<file path="src/rtl/pipelined_decode.sv">
// Decode stage: scalar/vector register files with write-back bypass, per-register
// scoreboard, RAW/WAW stall logic and a registered operand bundle for execute.
module pipelined_decode #(
    parameter int DATA_WIDTH        = 19,
    parameter int WIDTH             = 8,
    parameter int VECTOR_SIZE       = 8,
    parameter int REGNUM            = 16,
    parameter int ADDRESS_WIDTH     = 4,
    parameter int OPCODE_WIDTH      = 5,
    parameter int INSTRUCTION_WIDTH = 32
) (
    input  logic                            clock,
    input  logic                            reset,
    input  logic                            inValid,
    output logic                            inReady,
    input  logic [INSTRUCTION_WIDTH-1:0]    instruction,
    input  logic                            flush,
    input  logic                            writeEnableScalar,
    input  logic                            writeEnableVector,
    input  logic [ADDRESS_WIDTH-1:0]        writeAddress,
    input  logic [DATA_WIDTH-1:0]           writeScalarData,
    input  logic [VECTOR_SIZE*WIDTH-1:0]    writeVectorData,
    output logic                            outValid,
    input  logic                            outReady,
    output logic [OPCODE_WIDTH-1:0]         opcode,
    output logic                            isVector,
    output logic [ADDRESS_WIDTH-1:0]        regDestinationAddress,
    output logic [ADDRESS_WIDTH-1:0]        reg1Address,
    output logic [ADDRESS_WIDTH-1:0]        reg2Address,
    output logic [DATA_WIDTH-1:0]           inmediate,
    output logic [DATA_WIDTH-1:0]           reg1ScalarContent,
    output logic [DATA_WIDTH-1:0]           reg2ScalarContent,
    output logic [VECTOR_SIZE*WIDTH-1:0]    reg1VectorContent,
    output logic [VECTOR_SIZE*WIDTH-1:0]    reg2VectorContent
);

    localparam int VW = VECTOR_SIZE * WIDTH;

    logic [DATA_WIDTH-1:0]    scalar_rf [REGNUM];
    logic [VW-1:0]            vector_rf [REGNUM];
    logic [REGNUM-1:0]        pend_scalar;
    logic [REGNUM-1:0]        pend_vector;

    logic [OPCODE_WIDTH-1:0]  in_op;
    logic [ADDRESS_WIDTH-1:0] in_rd;
    logic [ADDRESS_WIDTH-1:0] in_rs1;
    logic [ADDRESS_WIDTH-1:0] in_rs2;
    logic [DATA_WIDTH-1:0]    in_imm;
    logic                     in_nop;
    logic                     in_writes;
    logic                     in_vec;

    logic [DATA_WIDTH-1:0]    rs1_scalar;
    logic [DATA_WIDTH-1:0]    rs2_scalar;
    logic [VW-1:0]            rs1_vector;
    logic [VW-1:0]            rs2_vector;

    logic [REGNUM-1:0]        clr_scalar;
    logic [REGNUM-1:0]        clr_vector;
    logic [REGNUM-1:0]        set_scalar;
    logic [REGNUM-1:0]        set_vector;
    logic [REGNUM-1:0]        pend_file;
    logic                     out_writes;
    logic                     out_match;
    logic                     hazard;
    logic                     accept;

    assign in_op      = instruction[31:27];
    assign in_rd      = instruction[26:23];
    assign in_rs1     = instruction[22:19];
    assign in_rs2     = instruction[17:14];
    assign in_imm     = DATA_WIDTH'(instruction[18:0]);
    assign in_nop     = (in_op == '0);
    assign in_writes  = !in_nop && !in_op[3];
    assign in_vec     = in_op[OPCODE_WIDTH-1];

    assign isVector   = opcode[OPCODE_WIDTH-1];
    assign out_writes = (opcode != '0) && !opcode[3];

    // Combinational reads with same-cycle write-back bypass
    always_comb begin
        rs1_scalar = scalar_rf[in_rs1];
        rs2_scalar = scalar_rf[in_rs2];
        rs1_vector = vector_rf[in_rs1];
        rs2_vector = vector_rf[in_rs2];
        if (writeEnableScalar && writeAddress == in_rs1) rs1_scalar = writeScalarData;
        if (writeEnableScalar && writeAddress == in_rs2) rs2_scalar = writeScalarData;
        if (writeEnableVector && writeAddress == in_rs1) rs1_vector = writeVectorData;
        if (writeEnableVector && writeAddress == in_rs2) rs2_vector = writeVectorData;
    end

    always_comb begin
        clr_scalar = '0;
        clr_vector = '0;
        set_scalar = '0;
        set_vector = '0;
        if (writeEnableScalar) clr_scalar = REGNUM'(1) << writeAddress;
        if (writeEnableVector) clr_vector = REGNUM'(1) << writeAddress;
        // A flushed bundle is dropped, so it must not reserve its destination
        if (outValid && outReady && !flush && out_writes) begin
            if (isVector) set_vector = REGNUM'(1) << regDestinationAddress;
            else          set_scalar = REGNUM'(1) << regDestinationAddress;
        end
    end

    // Write-back masks the pending bit but not the output-register match
    always_comb begin
        pend_file = in_vec ? (pend_vector & ~clr_vector) : (pend_scalar & ~clr_scalar);
        out_match = outValid && out_writes && (isVector == in_vec) &&
                    ((regDestinationAddress == in_rs1) ||
                     (regDestinationAddress == in_rs2) ||
                     (in_writes && regDestinationAddress == in_rd));
        hazard    = !in_nop && (pend_file[in_rs1] || pend_file[in_rs2] ||
                                (in_writes && pend_file[in_rd]) || out_match);
        inReady   = (!outValid || outReady) && !hazard && !flush;
        accept    = inValid && inReady;
    end

    always_ff @(posedge clock or posedge reset) begin
        if (reset) begin
            for (int unsigned i = 0; i < REGNUM; i++) begin
                scalar_rf[i] <= '0;
                vector_rf[i] <= '0;
            end
        end else begin
            if (writeEnableScalar) scalar_rf[writeAddress] <= writeScalarData;
            if (writeEnableVector) vector_rf[writeAddress] <= writeVectorData;
        end
    end

    always_ff @(posedge clock or posedge reset) begin
        if (reset) begin
            pend_scalar <= '0;
            pend_vector <= '0;
        end else begin
            pend_scalar <= (pend_scalar & ~clr_scalar) | set_scalar;
            pend_vector <= (pend_vector & ~clr_vector) | set_vector;
        end
    end

    always_ff @(posedge clock or posedge reset) begin
        if (reset) begin
            outValid              <= 1'b0;
            opcode                <= '0;
            regDestinationAddress <= '0;
            reg1Address           <= '0;
            reg2Address           <= '0;
            inmediate             <= '0;
            reg1ScalarContent     <= '0;
            reg2ScalarContent     <= '0;
            reg1VectorContent     <= '0;
            reg2VectorContent     <= '0;
        end else if (flush) begin
            outValid <= 1'b0;
        end else if (accept) begin
            outValid              <= 1'b1;
            opcode                <= in_op;
            regDestinationAddress <= in_rd;
            reg1Address           <= in_rs1;
            reg2Address           <= in_rs2;
            inmediate             <= in_imm;
            reg1ScalarContent     <= rs1_scalar;
            reg2ScalarContent     <= rs2_scalar;
            reg1VectorContent     <= rs1_vector;
            reg2VectorContent     <= rs2_vector;
        end else if (outReady) begin
            outValid <= 1'b0;
        end
    end

endmodule

</file>
<file path="config.mk">
export PLATFORM = ihp-sg13g2
export DESIGN_NAME = pipelined_decode
export DESIGN_NICKNAME = d
export VERILOG_FILES = /design/src/rtl/pipelined_decode.sv
export SDC_FILE = /design/constraint.sdc
export NUM_CORES = 2
export LEC_CHECK = 0
export BUFFER_PORTS_ARGS = -buffer_cell sg13g2_buf_2
export CAP_MARGIN = 25
export CORE_MARGIN = 22
export CORE_UTILIZATION = 35
export CTS_CLUSTER_DIAMETER = 150
export DETAILED_ROUTE_END_ITERATION = 8
export HOLD_SLACK_MARGIN = 0.12
export SYNTH_ARGS = -nofsm -noshare
export SYNTH_HDL_FRONTEND = slang
export SYNTH_SLANG_ARGS = --single-unit
</file>
<file path="constraint.sdc">
create_clock -name clock -period 47.1 [get_ports clock]
set_input_delay 14.13 -clock clock [delete_from_list [all_inputs] [get_ports clock]]
set_output_delay 14.13 -clock clock [all_outputs]
set_load 0.01 [all_outputs]
</file>
==> impl_metrics.json <==
{
  "timing.critical_path.required_ns": 32.97,
  "reg2reg_setup_slack_ns": 42.95,
  "clock-sinks": 1559,
  "placed_cell_count": 5776,
  "htreeDepth": 5,
  "grt_pass1_vias": 53448,
  "number_of_primary_i_o_pins": 331,
  "yosys.cell_types.count": 34,
  "wirelength_um": 338000,
  "route.detailed.vias_per_inst": 8.10,
  "power.ir.vdd_worst_mv": 0.406,
  "seq_area_frac_synth_pct": 51.5,
  "violations": "fanout limit",
  "post-route-worst-setup-slack_ns": 16.62,
  "ys_top_cells_by_area": "dfrbpq_1, mux4_1, mux2_1, buf_1, buf_16",
  "synthesis.instances": 5116,
  "antenna_found_initial": 11,
  "yosys_register_bits": 1559,
  "setup_viol_count_final": 0,
  "drt.antenna.violating_nets": 0,
  "initial_utilization_pct": 35.0,
  "fp-row-count": 172,
  "post_layout_nonfiller_instances": 6033,
  "timing.critical_path.to_type": "output pin",
  "hold_slack_ns": 0.308,
  "clock-skew-final_ns": 0.0743,
  "grt_max_degree": 17,
  "floorplan.die.height_um": 695,
  "numCtsBuffers": 246,
  "drv_cap": 0,
  "mappedNetlistNets": 5242,
  "worst_hold_path_type": "reg2reg",
  "ctsHoldBuffers": 0,
  "yosysMostFrequentCell": "mux2_1",
  "die_width_um": 695,
  "tightest_slew_ns": 0.950,
  "globalRouteTotalUtil_pct": 8.73,
  "area.growth.synth_to_final_pct": 10.6,
  "drc_errors": 0,
  "synth_ff_type": "dfrbpq_1",
  "drive_gt1_share_pct": 9.86,
  "synth_top_cell_by_area": "dfrbpq_1",
  "firstDrtPassIters": 5,
  "synth_top_cells_by_count": "mux2_1, dfrbpq_1, mux4_1, buf_1, o21ai_1",
  "globalRoute.totalOverflow": 0,
  "grt_first_pass_wirelength_um": 481000,
  "power_per_cell_area_nw_per_um2": 25.9,
  "setup.worst_path.start_class": "primary input",
  "yosys.area.top_type_share_pct": 51.5,
  "fin_crit_ns": 30.48,
  "placement.setup.worst_slack_ns": 16.62,
  "1st_iter_drt_viols": 2741,
  "ys_warn_count": 1,
  "max_fanout_violation_count": 1,
  "clock.fmax_mhz": 32.8,
  "timing.final.hold_violations": 0,
  "placeableCoreArea_sq_um": 423000,
  "tns_ns": 0,
  "final_max_slew_viol_count": 0,
  "outcome": "finished, violations left",
  "worstSkewPairLatency_ns": 0.50,
  "synth_area_per_cell_sq_um": 29.0,
  "io_buffer_count": 330,
  "cts.repair.resized": 0,
  "kind_of_critical_path": "in2out",
  "clk_path_buf_depth": 4,
  "slew_headroom_pct": 62.1,
  "floorplan.die_area_sq_um": 483000,
  "number_of_nets_at_the_end_of_the_flow": 6150,
  "rsz0062_at_grt": "no",
  "clock_tree_root_buffer_cell": "buf_16",
  "detail_route.wl_per_cell_um": 56.0,
  "cellLeakagePower_nw": 17600,
  "cts_tree": "done",
  "crit_arrival_ns": 16.35,
  "gp_congestion": 0.516,
  "dp.final_hpwl_um": 252000,
  "critical_path.max_fanout": 8,
  "post-cts-setup-buffers": 0,
  "taps": 0,
  "clk_pin_slew_ns": 0.03,
  "dr_total_vias": 48882,
  "fin_crit_sh_pct": 64.7,
  "post_synth_instance_area_sq_um": 148000
}
[stage by stage]
stage / utilization [%] / power [W] / instance area [sq um]
after global placement: 36.0 / 0.00304 / 152000
after CTS: 38.7 / 0.00425 / 164000
after floorplan: - / 0.00303 / 148000
after detailed placement: 36.0 / 0.00305 / 152000
final: 38.7 / 0.00425 / 164000
after global routing: 38.7 / 0.00437 / 164000
[worst max-delay path, stage by stage]
cell and delay, ns:
buf_2 0.06, buf_1 0.21, nand3_1 0.38, o21ai_1 0.34
mux4_1 0.28, nor4_1 0.05, nor3_1 0.11, nand4_1 0.23
nor3_1 0.30, nor2_1 0.08, nor2b_1 0.07, buf_2 0.10
[path summary, 6_finish.rpt]
kind	startpoint	endpoint	cells after the start
worst max-delay path	writeAddress[1]	inReady	12
worst min-delay path	pend_vector[4]	pend_vector[4]	2
worst max register to register	regDestinationAddress[3]	reg1VectorContent[30]	18
worst min register to register	pend_vector[4]	pend_vector[4]	2
max in group asynchronous	reset	vector_rf[525]	13
min in group asynchronous	reset	reg1VectorContent[54]	2
[kinds of logic (layout without fill, tap and decap cells)]
logic type                Yosys count  in the layout  synth area share [%]
buffers and inverters             658           1574                  4.05
xor gates and xnor gates           20             20                 0.196
other                               0              1                     0
AOI/OAI and AO/OA                 126            126                 0.811
muxes                            2538           2538                  42.1
DFF                              1559           1559                  51.5
and+or+nand+nor                   215            215                  1.31
[per-layer routing]
| layer | wire length (um) | GRT usage [%] |
|---|---|---|
| Metal2 | 174000 | 20.5 |
| Metal3 | 155000 | 14.6 |
| Metal5 | 195 | 0 |
| Metal4 | 8250 | 0.362 |
[where the power goes]
part,switching (W),internal (W),total [W]
sequential,0.000160,0.00223,0.00239
combinational,0.000242,0.000402,0.000646
clock,0.000416,0.000782,0.00121
total,0.000819,0.00341,0.00425
[final cells by class]
cell class	instances	area (sq um)
fill	24084	259000
sequential	1559	76400
multi-input combinational	2899	65900
clock buffer	253	11500
timing repair buffer	1308	10100
inverter	10	54.4
clock inverter	3	21.8
antenna	1	5.44
[sequential cells by signal, indices dropped and copies added (netlist names)]
signal,count
reg2ScalarContent,19
reg1VectorContent,64
reg2VectorContent,64
regDestinationAddress,4
inmediate,16
vector_rf,1024
reg2Address,3
reg1Address,4
pend_scalar,16
reg1ScalarContent,19
pend_vector,16
scalar_rf,304
outValid,1
opcode,5
[layout by cell type (no fill, tap or decap), types with 4 or more instances in the layout]
master       n
or2_1        5
nand2b_1    13
nor3_1       8
buf_1      978
nand2_1     52
nor4_2       4
nand3b_1     7
nand3_1     25
dfrbpq_1  1559
nand4_1      9
inv_1       10
buf_16     253
buf_2      330
and2_1      21
nor4_1      13
xor2_1      17
a221oi_1     8
nor2b_1     19
a21oi_1     26
mux4_1     824
nor2_1      31
mux2_1    1713
o21ai_1     86
No activity file was read; power rests on OpenSTA's default activity.
